`src/rtl/irq_ctrl.sv`:
```
// External interrupt controller: latched/masked sources, fixed priority, claim/complete register port.
// Define IRQ_SYNC_EN to insert a 2-flop synchroniser on every irq_src bit.

module irq_ctrl_lane (
  input  logic clk,
  input  logic rst,
  input  logic src,
  input  logic mode,
  input  logic clr,
  output logic pend
);
  logic src_s, src_prev;

`ifdef IRQ_SYNC_EN
  logic sync1, sync2;
  always_ff @(posedge clk) begin
    if (rst) begin
      sync1 <= 1'b0;
      sync2 <= 1'b0;
    end else begin
      sync1 <= src;
      sync2 <= sync1;
    end
  end
  assign src_s = sync2;
`else
  assign src_s = src;
`endif

  // Edge mode: a new edge in the same cycle as a clear keeps the bit pending.
  always_ff @(posedge clk) begin
    if (rst) begin
      src_prev <= 1'b0;
      pend     <= 1'b0;
    end else begin
      src_prev <= src_s;
      pend     <= mode ? ((pend & ~clr) | (src_s & ~src_prev)) : src_s;
    end
  end
endmodule

module irq_ctrl #(
  parameter int NUM_SRC = 4,
  parameter int ID_W    = 3
) (
  input  logic               clk,
  input  logic               rst,
  input  logic [NUM_SRC-1:0] irq_src,
  input  logic               cfg_we,
  input  logic               cfg_re,
  input  logic [1:0]         cfg_addr,
  input  logic [31:0]        cfg_wdata,
  output logic [31:0]        cfg_rdata,
  output logic               irq_out
);
  typedef enum logic [1:0] {S_IDLE, S_ASSERT, S_SERVICE} state_t;

  state_t              state, state_n;
  logic [NUM_SRC-1:0]  enable, mode, pending, req, clr, sel_oh;
  logic [ID_W-1:0]     sel, cur_id;
  logic                claim_rd, claim_wr, any_req;
  logic [31:0]         rdata_n;
  logic                unused_wdata;

  assign unused_wdata = ^cfg_wdata[31:NUM_SRC];

  assign req      = pending & enable;
  assign any_req  = |req;
  assign claim_rd = cfg_re && (cfg_addr == 2'd3) && (state == S_ASSERT) && any_req;
  assign claim_wr = cfg_we && (cfg_addr == 2'd3);

  always_comb begin
    sel    = '0;
    sel_oh = '0;
    for (int i = NUM_SRC - 1; i >= 0; i--) begin
      if (req[i]) begin
        sel       = ID_W'(i);
        sel_oh    = '0;
        sel_oh[i] = 1'b1;
      end
    end
  end

  // Lanes ignore clr in level mode, so W1C and claim clears can be applied blindly.
  assign clr = ((cfg_we && cfg_addr == 2'd2) ? cfg_wdata[NUM_SRC-1:0] : '0)
             | (claim_rd ? sel_oh : '0);

  for (genvar i = 0; i < NUM_SRC; i++) begin : g_lane
    irq_ctrl_lane u_lane (
      .clk  (clk),
      .rst  (rst),
      .src  (irq_src[i]),
      .mode (mode[i]),
      .clr  (clr[i]),
      .pend (pending[i])
    );
  end

  always_comb begin
    state_n = state;
    case (state)
      S_IDLE:    if (any_req) state_n = S_ASSERT;
      S_ASSERT:  if (claim_rd) state_n = S_SERVICE;
                 else if (!any_req) state_n = S_IDLE;
      S_SERVICE: if (claim_wr && cfg_wdata[ID_W-1:0] == cur_id) state_n = S_IDLE;
      default:   state_n = S_IDLE;
    endcase
  end

  always_comb begin
    rdata_n = '0;
    case (cfg_addr)
      2'd0: rdata_n = 32'(enable);
      2'd1: rdata_n = 32'(mode);
      2'd2: rdata_n = 32'(pending);
      2'd3: if (claim_rd) rdata_n = {1'b1, {(31-ID_W){1'b0}}, sel};
      default: rdata_n = '0;
    endcase
  end

  always_ff @(posedge clk) begin
    if (rst) begin
      state     <= S_IDLE;
      cur_id    <= '0;
      enable    <= '0;
      mode      <= '0;
      cfg_rdata <= '0;
      irq_out   <= 1'b0;
    end else begin
      state   <= state_n;
      irq_out <= (state_n == S_ASSERT);
      if (claim_rd) cur_id <= sel;
      if (cfg_we && cfg_addr == 2'd0) enable <= cfg_wdata[NUM_SRC-1:0];
      if (cfg_we && cfg_addr == 2'd1) mode   <= cfg_wdata[NUM_SRC-1:0];
      if (cfg_re) cfg_rdata <= rdata_n;
    end
  end
endmodule

```
`config.mk`:
```
export PLATFORM = asap7
export DESIGN_NAME = irq_ctrl
export DESIGN_NICKNAME = d
export VERILOG_FILES = /design/src/rtl/irq_ctrl.sv
export SDC_FILE = /design/constraint.sdc
export NUM_CORES = 1
export LEC_CHECK = 0
export BUFFER_PORTS_ARGS = -buffer_cell BUFx2_ASAP7_75t_R
export CORE_AREA = 1 1 8 8.2
export CORNER = BC
export DETAILED_ROUTE_END_ITERATION = 12
export DIE_AREA = 0 0 9 9.2
export HOLD_SLACK_MARGIN = 8.0
export PLACE_DENSITY = 0.75
export SLEW_MARGIN = 20
export SYNTH_ARGS = -nofsm -noshare
export SYNTH_HDL_FRONTEND = slang
export SYNTH_HIERARCHICAL = 1
export SYNTH_MINIMUM_KEEP_SIZE = 0
export SYNTH_SLANG_ARGS = --single-unit
```
`constraint.sdc`:
```
# times in ps, capacitances in fF
create_clock -name clk -period 175 [get_ports clk]
set_input_delay 26.25 -clock clk [delete_from_list [all_inputs] [get_ports clk]]
set_output_delay 26.25 -clock clk [all_outputs]
set_load 2 [all_outputs]
```
# Yosys cells after proc, flatten, opt, wreduce, memory -nomap -nowiden
# Index checks and enable logic that the tools add are counted.
# word_totals
reg_bits,54
in_bits,42
out_inout_bits,33
# op_classes
eq_ne,7
n_mux,21
bitwise,22
n_reduce_logical,11
# op_table
cell,n
32-bit one-hot mux with 4 select lines,1
32-bit 2-to-1 mux,1
4-bit 2-to-1 mux,6
2-bit 2-to-1 mux,5
3-bit 2-to-1 mux,3
1-bit bitwise AND,8
1-bit logical AND,8
1-bit inverter,8
"2-bit by 1-bit equality test with 1-bit output, second input constant",3
"2-bit equality test, second input constant",3
2-bit one-hot mux with 3 select lines,1
4-bit bitwise AND,1
2-bit logical NOT,2
1-bit 2-to-1 mux,4
1-bit OR,4
4-bit OR,1
4-bit OR reduction,1
3-bit equality test,1

# Logic depth before layout (Yosys ltp)
# Gate-level depths: netlist of the first run.
# logic_depth
word_depth,11
mapped_depth,8

# Hierarchy
# Netlist of the first run, hierarchy kept.
# modules_own_cells
mod,instances,cells_per_inst,area_per_inst_um2
irq_ctrl,1,146,16.432
irq_ctrl_lane,4,9,1.166

# Worst setup path after synthesis of the first run
# OpenSTA, ideal clock, no wires.
# synth_path
path_kind,input port to flip-flop
startpoint,in cfg_addr[1]
endpoint,reg g_lane[2].u_lane.pend
setup_time_ps,9.2
arrival_ps,160.4
required_time_ps,165.8
slack_ps,5.5
path_stages,8
path_buffers,2
path_cell_list,BUFx6f AND2x4 AND4x1 BUFx6f AND4x2 AO21x1 NOR2x1 AO32x1
# synth_via
elab_chain_cells,10
# synth_rtl
element,line,rtl
"start, declared",51,"input logic [1:0] cfg_addr,"
2-bit equality test,69,assign claim_rd = cfg_re && (cfg_addr == 2'd3) && (state == S_ASSERT) && any_req;
1-bit logical AND (3 in a row),69,
4-bit 2-to-1 mux,86,| (claim_rd ? sel_oh : '0);
4-bit OR *,86,
named net clr[2],59,"logic [NUM_SRC-1:0] enable, mode, pending, req, clr, sel_oh;"
1-bit inverter *,37,pend <= mode ? ((pend & ~clr) | (src_s & ~src_prev)) : src_s;
1-bit bitwise AND *,37,
1-bit OR *,37,
1-bit 2-to-1 mux *,37,
"end signal, assigned",37,
"end, declared",10,output logic pend
# Mark *: on every way through the listed nets, which the timed path passes. The rest lies on a longest branch.
# A chain may end at the register's enable or synchronous reset.

==> out/metrics.cfg, run 1 <==
[sta]
period_share_pct = 88.96
setup-tns-final_ps = 0
finalHoldViolations = 0
setup_viol = 0
grt_setup_unrepaired = no
slew_viol_final = 0
finalClockSkew_ps = 2.995
max_freq_ghz = 6.424
relSlewSlack_pct = 89.73
worstMarginPinSlew_ps = 32.86
period_needed_ps = 155.7

[synthesis]
ys_top_cells_by_area = DFFHQNx1, BUFx2, OA211x2, INVx1, NAND2x1
syn_area_um2 = 21.10
yosysWarningCount = 36
synth_top_area_share_pct = 34.55
ys_seq_elements = 25
netlist_instances = 182
yosys.area.top_type = DFFHQNx1
synth_cell_types = 30
async_flop_share_pct = 0
syn_avg_cell_area_um2 = 0.1159
synth_flop_cell = DFFHQNx1
ys_seq_area_share_pct = 34.55

[setup_path]
slowest_delay_ps = 39
reg2regPathDepth = 6
slowest_stage = DFFHQNx1
crit_path_start_kind = flop
crit_required_ps = 212
path_cells = INVx1 > AND4x1 > BUFx3 > AO32x1 > NOR2x1 > AO32x1
cp-startpoint = irq_out$_SDFF_PP0_
path_class = reg -> reg
cpMostUsedCell = AO32x1
cp_max_fo = 6
regToRegSetupSlack_ps = 19
critPathArrivalTime_ps = 193
crit-reg2reg-launch = irq_out$_SDFF_PP0_
r2r_end = g_lane[0].u_lane/pend$_SDFF_PP0_
cp-end-kind = flop

[hold_path]
min_delay_worst_endpoint = mode[2]$_SDFFE_PP0P_
hp-class = in -> reg
hold_depth = 2
min_from = cfg_wdata[2]

[clock_network]
cts_made_buffers = 3
hold_buffers = 4
cts_tree = done
htreeDepth = 1
clk_path_buf_depth = 2
insertion_delay_ps = 37
cts_root_buf = BUFx2
clkTransAtPathRegs_ps = 31
cts_resized = 0
post-cts-setup-buffers = 0
cts_sinks = 25

[floorplan]
die_area_um2 = 82.80
placementRows = 26
ios = 75
start_util_pct = 43.14
core_area_um2 = 48.90
die_w_um = 9
die_h_um = 9.200

[detailed_routing]
wire_per_inst_um = 1.390
drcViolationCount = 0
antenna_left = 0
dr_wl_m3_um = 165
dr_wl_m4_um = 42
drt-total-wl_um = 367
drtIter0Drc = 37
first_pass_iters = 2
via_per_inst = 5.701
vias = 1505
wl_m2_um = 139

[global_routing]
grt_pass1_wl_um = 608
grt_pass1_vias = 1429
overflow = 0
track_usage_pct = 5.661
grt_max_degree = 14

[finish]
fin_nets = 255
drive_gt1_share_pct = 36.79
layout.cells.non_filler = 264
syn2layout_area_growth_pct = 13.82
antenna_cells = 0

[place]
dp_hpwl_um = 300.2
placed_cells = 254
globalplace.congestion = 0.4821
port_buffers = 19

[outcome]
status = finished clean

[job]
maxCapViolCount = 0

[power]
p_per_area_nw_per_um2 = 17330
vdd_drop_max_v = 0.003857
power.static_leakage_nw = 13.81

## power by group
group	switching, mW	internal [mW]	total [mW]
combinational	0.0488	0.0399	0.0887
sequential	0.00622	0.225	0.231
clock	0.0655	0.0308	0.0963
total	0.120	0.296	0.416
## cell families (layout without fill, tap and decap cells)
| family | after synthesis | after routing | synth area share, % |
|---|---|---|---|
| compound gates | 39 | 39 | 22.32 |
| xor+xnor | 2 | 2 | 1.520 |
| buf+inv | 68 | 72 | 19.63 |
| flops | 25 | 25 | 34.55 |
| other cells | 1 | 27 | 0.2073 |
| simple gates | 47 | 47 | 21.77 |
## flip-flops by register name (all words and copies together) (netlist names)
signal	cells
irq_out	1
cfg_rdata	5
state	1
g_lane.u_lane/pend	4
mode	4
cur_id	2
enable	4
g_lane.u_lane/src_prev	4
## final cells by class
type | instances | area (um^2)
Timing Repair Buffer | 33 | 2.522
Multi-Input combinational cell | 88 | 9.623
Tie cell | 27 | 1.181
Fill cell | 305 | 24.89
Inverter | 35 | 1.589
Sequential cell | 25 | 7.290
Tap cell | 52 | 1.516
Clock buffer | 4 | 0.2916
## placed cells by master, fill, tap and decap left out, types with 5 or more instances in the layout
master	Yosys	final
TIELOx1	1	27
DFFHQNx1	25	25
AO32x1	8	8
AND2x4	5	5
INVx1	31	31
OA211x2	13	13
NOR2x1	6	6
NAND2x1	15	15
BUFx2	31	29
BUFx3	0	8
OA21x2	5	5
## metal layers
metal,up-vias,global-route usage (%),share of wire [%]
M6,0,0,0
M1,607,-,-
M2,766,12.54,38
M5,0,2.033,5.4
M3,104,10.74,45
M4,28,2.398,11
M7,-,0,0
## worst max-delay path by stage
stage	depth (start not counted)	slack, ps	to
2_1_floorplan	8	5	g_lane[2].u_lane/pend$_SDFF_PP0_
3_3_place_gp	7	11	g_lane[1].u_lane/pend$_SDFF_PP0_
3_5_place_dp	7	12	g_lane[1].u_lane/pend$_SDFF_PP0_
4_1_cts	6	21	g_lane[0].u_lane/pend$_SDFF_PP0_
5_1_grt	6	14	g_lane[0].u_lane/pend$_SDFF_PP0_
6_report	6	19	g_lane[0].u_lane/pend$_SDFF_PP0_
## synthesized netlist by cell type (all sizes together), types with 2 or more instances
cell and number:
INV 35, BUF 33, DFFHQN 25, NAND2 15, OA211 13, AND2 9, AO32 8, NOR2 6
OR3 6, OA21 5, AND4 4, AND3 3, AO21 3, OR2 3, AO22 2, AOI21 2
AOI221 2, XOR2 2
## critical path, delay by kind of cell, from the launching register on
family          cells  cell delay, ps
compound gates      2              43
flops               1              39
buf+inv             2              34
simple gates        2              38
## per-stage QoR
stage                     total power [mW]  cell area, um^2  hold WS (ps)  util, %  setup WS (ps)
after floorplan                     0.3169            22.23         28.46        -          5.471
after global placement              0.3239            23.28         40.09    47.61          11.48
after detailed placement            0.3247            23.28         40.12    47.61          11.63
after CTS                           0.4163            23.87         8.242    48.81          21.00
after global routing                0.4278            24.01         9.914    49.11          14.22
final                               0.4162            24.01         11.27    49.11          19.33
Note: power is estimated with default switching activity, not from simulation.
==> run 2: changes to the inputs <==
PLACE_DENSITY = unset   (was 0.75)
PLACE_DENSITY_LB_ADDON = 0.3   (was unset)
==> run 2 against run 1 <==
Setup slack got worse by 0.88 ps. Critical endpoint is now g_lane[1].u_lane/pend$_SDFF_PP0_. Sequential power about the same. Largest cell class unchanged. Highest routed layer unchanged. Non-clock buffer count unchanged. Die area unchanged. Via count decreased by 1.9%. Count of clock-buffer cells in the layout unchanged.
==> out/metrics.cfg, run 2 (synthesis results as in run 1) <==
[floorplan]
placementRows = 26  ; unchanged
core_area_um2 = 48.90  ; unchanged
ios = 75  ; unchanged
start_util_pct = 43.14  ; unchanged
die_w_um = 9  ; unchanged
die_h_um = 9.200  ; unchanged
die_area_um2 = 82.80  ; unchanged

[finish]
syn2layout_area_growth_pct = 15.48
antenna_cells = 0  ; unchanged
final_common_cell = INVx1
layout.cells.non_filler = 264  ; unchanged
seqCellArea_um2 = 7.290  ; unchanged
largest_reg_flops = 5  ; unchanged
multi_input_comb_area_um2 = 9.623  ; unchanged
top_register = cfg_rdata
drive_gt1_share_pct = 36.79  ; unchanged
fin_nets = 255  ; unchanged
layout_common_cells = INVx1, BUFx2, TIELOx1
fillers = 285  ; -6.6%

[detailed_routing]
vias = 1477  ; -1.9%
via_per_inst = 5.595  ; -1.9%
drt-total-wl_um = 379  ; +3.3%
drtIter0Drc = 39  ; +5.4%
wire_per_inst_um = 1.436  ; +3.3%
drcViolationCount = 0  ; unchanged
first_pass_iters = 2  ; unchanged
antenna_left = 0  ; unchanged

[sta]
period_share_pct = 89.46  ; +0.51 points
grt_setup_unrepaired = no
setup-tns-final_ps = 0  ; unchanged
worstMarginPinSlew_ps = 34.84  ; +1.981 ps
finalClockSkew_ps = 4.181  ; +1.186 ps
slew_viol_final = 0  ; unchanged
finalWorstSetupSlack_ps = 18.44  ; -0.8843 ps
period_needed_ps = 156.6  ; +0.8843 ps
hold_ws_ps = 9.069  ; -2.202 ps
max_freq_ghz = 6.387  ; -0.56%
relSlewSlack_pct = 89.11  ; -0.62 points
finalHoldViolations = 0  ; unchanged
setup_viol = 0  ; unchanged

[setup_path]
regToRegSetupSlack_ps = 18  ; about the same
path_class = reg -> reg
reg2regPathDepth = 6  ; unchanged
crit_buf_inv = 2  ; unchanged
cp_top_family = compound AO/OA/AOI/OAI gates
crit_path_start_kind = flop
path_cells = INVx1 > AND4x1 > BUFx3 > AO32x1 > NOR2x1 > AO32x1
cpMostUsedCell = AO32x1
slowest_delay_ps = 39  ; about the same
critPathArrivalTime_ps = 197  ; +4 ps
crit-reg2reg-launch = irq_out$_SDFF_PP0_
cp-end-kind = flop
crit_required_ps = 215  ; +3 ps
r2r_end = g_lane[1].u_lane/pend$_SDFF_PP0_
cp_max_fo = 7  ; +1
slowest_stage = DFFHQNx1

[power]
switchingPower_mw = 0.1264  ; +4.9%
p_seq_share_pct = 47.1  ; -8.5 points
p_per_area_nw_per_um2 = 20170  ; +16%
p_comb_share_pct = 18.1  ; -3.2 points
p_clk_share_pct = 34.8  ; +12 points
power.static_leakage_nw = 14.16  ; +2.5%
vdd_drop_max_v = 0.004738  ; +23%
p_int_mw = 0.3651  ; +23%
power.switching_fraction_pct = 25.71  ; -3.2 points

[clock_network]
cts_sinks = 25  ; unchanged
clkTransAtPathRegs_ps = 35  ; +3 ps
htreeDepth = 1  ; unchanged
insertion_delay_ps = 39  ; +2 ps
cts_tree = done
clk_path_buf_depth = 2  ; unchanged
cts_root_buf = BUFx2
cts_resized = 0  ; unchanged
cts_made_buffers = 3  ; unchanged

[place]
place_ws_ps = 5.800  ; -5.829 ps
globalplace.congestion = 0.4836  ; +0.31%
placed_cells = 253  ; -0.39%
dp_hpwl_um = 299.2  ; -0.33%
port_buffers = 19  ; unchanged

[hold_path]
min_delay_worst_endpoint = g_lane[2].u_lane/src_prev$_SDFF_PP0_
hp-class = in -> reg
min_from = irq_src[2]
hold_depth = 3  ; +1

[outcome]
status = finished clean

[global_routing]
grt_max_degree = 16  ; +2
overflow = 0  ; unchanged
track_usage_pct = 5.759  ; +0.098 points
grt_pass1_vias = 1381  ; -3.4%
grt_pass1_wl_um = 606  ; -0.33%

[job]
maxCapViolCount = 0  ; unchanged

==> run 2: how the worst max path moves through the flow <==
| stage | cells after the start | from | end | slack, ps |
|---|---|---|---|---|
| floorplan | 8 | cfg_addr[1] | g_lane[2].u_lane/pend$_SDFF_PP0_ | 5 |
| global placement | 7 | cfg_addr[1] | g_lane[1].u_lane/pend$_SDFF_PP0_ | 5 |
| detailed placement | 7 | cfg_addr[1] | g_lane[1].u_lane/pend$_SDFF_PP0_ | 6 |
| CTS | 6 | irq_out$_SDFF_PP0_ | g_lane[1].u_lane/pend$_SDFF_PP0_ | 19 |
| global route | 6 | irq_out$_SDFF_PP0_ | g_lane[1].u_lane/pend$_SDFF_PP0_ | 15 |
| finish | 6 | irq_out$_SDFF_PP0_ | g_lane[1].u_lane/pend$_SDFF_PP0_ | 18 |
==> run 2: cell type report <==
| class | instances | area share, % |
|---|---|---|
| multi-input cells | 88 | 39.50 |
| flip-flops and latches | 25 | 29.92 |
| repair buffers | 33 | 10.29 |
| inverters | 35 | 6.523 |
| well taps | 52 | 6.224 |
| tie cells | 27 | 4.847 |
| clock buffers | 4 | 2.693 |
==> run 2: metrics by stage <==
stage	power, mW	instance area (um^2)	util (%)
after floorplan	0.3169	22.23	-
after global placement	0.3245	23.20	47.44
after detailed placement	0.3246	23.20	47.44
after CTS	0.4933	24.22	49.52
after global routing	0.5054	24.36	49.82
final	0.4915	24.36	49.82
==> run 2: repair_timing <==
action / CTS / global route
setup buffers: 0 / 0
hold buffers: 5 / 2
endpoints found under the hold margin: 6 / 2
==> run 2: per-layer routing <==
metal / track usage [%] / vias to the layer above / routed length, um
M7: 0 / - / 0
M6: 0 / 0 / 0
M5: 2.287 / 0 / 18
M4: 2.704 / 25 / 41
M3: 10.48 / 80 / 172
M2: 12.88 / 765 / 146
M1: - / 607 / -
==> run 2: worst register-to-register path, delay by kind of cell (launching register included) <==
| family | cells | stage delay, ps |
|---|---|---|
| and+or+nand+nor | 2 | 40 |
| AOI/OAI and AO/OA | 2 | 45 |
| DFF | 1 | 39 |
| buffers and inverters | 2 | 36 |
==> run 2: power groups by stage <==
stage          combinational (mW)  sequential (mW)  clock (mW)
2_1_floorplan              0.0782            0.239           0
3_3_place_gp               0.0852            0.239           0
3_5_place_dp               0.0853            0.239           0
4_1_cts                    0.0881            0.231       0.174
5_1_grt                    0.0938            0.232       0.180
6_report                   0.0891            0.231       0.171
==> run 3: changes to the inputs <==
clock period = 165 ps   (was 175 ps; I/O delays follow)
==> run 3 against run 2 <==
Global-route usage is essentially flat. Fmax grew 3.7%. Setup slack lost 4.4 ps. Sequential share of layout area grew 0.25 points. Non-clock buffer count is the same. First-iteration DRC count shrank 23%.
==> out/metrics.cfg, run 3 (synthesis results as in run 1) <==
[global_routing]
grt_max_degree = 14  ; -2
grt_pass1_wl_um = 601  ; -0.83%
overflow = 0  ; unchanged
track_usage_pct = 5.757  ; about the same
grt_pass1_vias = 1417  ; +2.6%

[detailed_routing]
via_per_inst = 5.500  ; -1.7%
drt-total-wl_um = 374  ; -1.3%
drcViolationCount = 0  ; unchanged
antenna_left = 0  ; unchanged
wire_per_inst_um = 1.417  ; -1.3%
vias = 1452  ; -1.7%
drtIter0Drc = 30  ; -23%
first_pass_iters = 3  ; +1

[power]
p_int_mw = 0.3138  ; -14%
p_comb_share_pct = 21.5  ; +3.4 points
power.static_leakage_nw = 14.09  ; -0.55%
p_per_area_nw_per_um2 = 18190  ; -9.8%
p_seq_share_pct = 55.8  ; +8.7 points
power.switching_fraction_pct = 28.59  ; +2.9 points
vdd_drop_max_v = 0.003583  ; -24%
p_clk_share_pct = 22.7  ; -12 points
switchingPower_mw = 0.1257  ; -0.54%
p_total_mw = 0.4395  ; -11%

[finish]
final_common_cell = INVx1
fillers = 301  ; +5.6%
layout_common_cells = INVx1, BUFx2, TIELOx1
top_register = cfg_rdata
final_util_pct = 49.40  ; -0.42 points
largest_reg_flops = 5  ; unchanged
drive_gt1_share_pct = 37.26  ; +0.47 points
syn2layout_area_growth_pct = 14.51
antenna_cells = 0  ; unchanged
fin_nets = 255  ; unchanged

[sta]
hold_ws_ps = 9.578  ; +0.5085 ps
grt_setup_unrepaired = no
setup-tns-final_ps = 0  ; unchanged
worstMarginPinSlew_ps = 31.82  ; -3.015 ps
relSlewSlack_pct = 90.06  ; +0.94 points
max_freq_ghz = 6.624  ; +3.7%
setup_viol = 0  ; unchanged
finalWorstSetupSlack_ps = 14.04  ; -4.400 ps
finalClockSkew_ps = 3.463  ; -0.7173 ps
period_share_pct = 91.49  ; +2.0 points
finalHoldViolations = 0  ; unchanged
slew_viol_final = 0  ; unchanged
period_needed_ps = 151.0  ; -5.600 ps

[clock_network]
htreeDepth = 1  ; unchanged
clk_path_buf_depth = 2  ; unchanged
cts_tree = done
clkTransAtPathRegs_ps = 30  ; -4 ps
insertion_delay_ps = 37  ; -2 ps
cts_root_buf = BUFx2
cts_resized = 0  ; unchanged
cts_sinks = 25  ; unchanged
cts_made_buffers = 3  ; unchanged

[place]
globalplace.congestion = 0.4887  ; +1.1%
place_ws_ps = 1.027  ; -4.773 ps
dp_hpwl_um = 296.8  ; -0.80%
port_buffers = 19  ; unchanged

[floorplan]
start_util_pct = 43.14  ; unchanged
die_h_um = 9.200  ; unchanged
die_area_um2 = 82.80  ; unchanged
ios = 75  ; unchanged
die_w_um = 9  ; unchanged
core_area_um2 = 48.90  ; unchanged
placementRows = 26  ; unchanged

[setup_path]
crit-reg2reg-launch = irq_out$_SDFF_PP0_
critPathArrivalTime_ps = 188  ; -9 ps
regToRegSetupSlack_ps = 14  ; -4 ps
path_class = reg -> reg
r2r_end = g_lane[2].u_lane/pend$_SDFF_PP0_
crit_path_start_kind = flop
cp-end-kind = flop
cp_max_fo = 3  ; -4
reg2regPathDepth = 6  ; unchanged
crit_required_ps = 202  ; -13 ps

[hold_path]
min_from = irq_src[0]
hp-class = in -> reg
min_delay_worst_endpoint = g_lane[0].u_lane/src_prev$_SDFF_PP0_
hold_depth = 3  ; unchanged

[job]
maxCapViolCount = 0  ; unchanged

[outcome]
status = finished clean

[run 3: cell types whose count changed in the layout (fill, tap and decap cells not counted)]
cell,previous run,this run
BUFx6f,0,2
BUFx2,29,28
BUFx24,1,0
INVx1,31,30
INVx2,4,5
[run 3: routing by layer]
metal | track usage (%) | wire, um
M5 | 1.423 | 17
M7 | 0 | 0
M6 | 0 | 0
M3 | 11.04 | 172
M4 | 3.010 | 37
M2 | 12.68 | 147
[run 3: area by class of cell]
| class | count | area (um^2) | area share, % |
|---|---|---|---|
| Clock buffer | 4 | 0.2916 | 1.207 |
| Inverter | 35 | 1.604 | 6.638 |
| Multi-Input combinational cell | 88 | 9.623 | 39.83 |
| Sequential cell | 25 | 7.290 | 30.17 |
| Tap cell | 52 | 1.516 | 6.276 |
| Tie cell | 27 | 1.181 | 4.888 |
| Timing Repair Buffer | 33 | 2.654 | 10.98 |
[run 3: what timing repair did]
item,4_1_cts,5_1_grt
hold buffers,5,0
setup buffers,0,0
hold endpoints to repair,6,0
[run 3: worst max path at each step]
| stage | end | from | slack (ps) | cells after the start |
|---|---|---|---|---|
| 4_1_cts | g_lane[2].u_lane/pend$_SDFF_PP0_ | irq_out$_SDFF_PP0_ | 14 | 6 |
| 6_report | g_lane[2].u_lane/pend$_SDFF_PP0_ | irq_out$_SDFF_PP0_ | 14 | 6 |
| 5_1_grt | g_lane[2].u_lane/pend$_SDFF_PP0_ | irq_out$_SDFF_PP0_ | 9 | 6 |
| 3_5_place_dp | g_lane[2].u_lane/pend$_SDFF_PP0_ | cfg_addr[0] | 1 | 7 |
| 3_3_place_gp | g_lane[2].u_lane/pend$_SDFF_PP0_ | cfg_addr[0] | 2 | 7 |
| 2_1_floorplan | g_lane[2].u_lane/pend$_SDFF_PP0_ | cfg_addr[1] | 1 | 8 |
[run 3: worst max-delay path, cell delays in order (launching register included)]
cell,delay [ps]
DFFHQNx1,41
INVx2,8
AND4x1,33
AND4x2,28
AO21x1,13
NOR2x1,7
AO32x1,21
[run 3: power groups by stage]
stage / clock (mW) / sequential [mW] / combinational [mW]
6_report: 0.0999 / 0.245 / 0.0944
3_3_place_gp: 0 / 0.254 / 0.0913
4_1_cts: 0.103 / 0.245 / 0.0942
3_5_place_dp: 0 / 0.254 / 0.0915
5_1_grt: 0.108 / 0.246 / 0.0993
2_1_floorplan: 0 / 0.253 / 0.0830
[run 3: through the flow]
step                      cells  area (um^2)
after floorplan             208        22.25
after global placement      255        23.50
after detailed placement    255        23.50
after CTS                   264        24.16
after global routing        264        24.16
final                       264        24.16
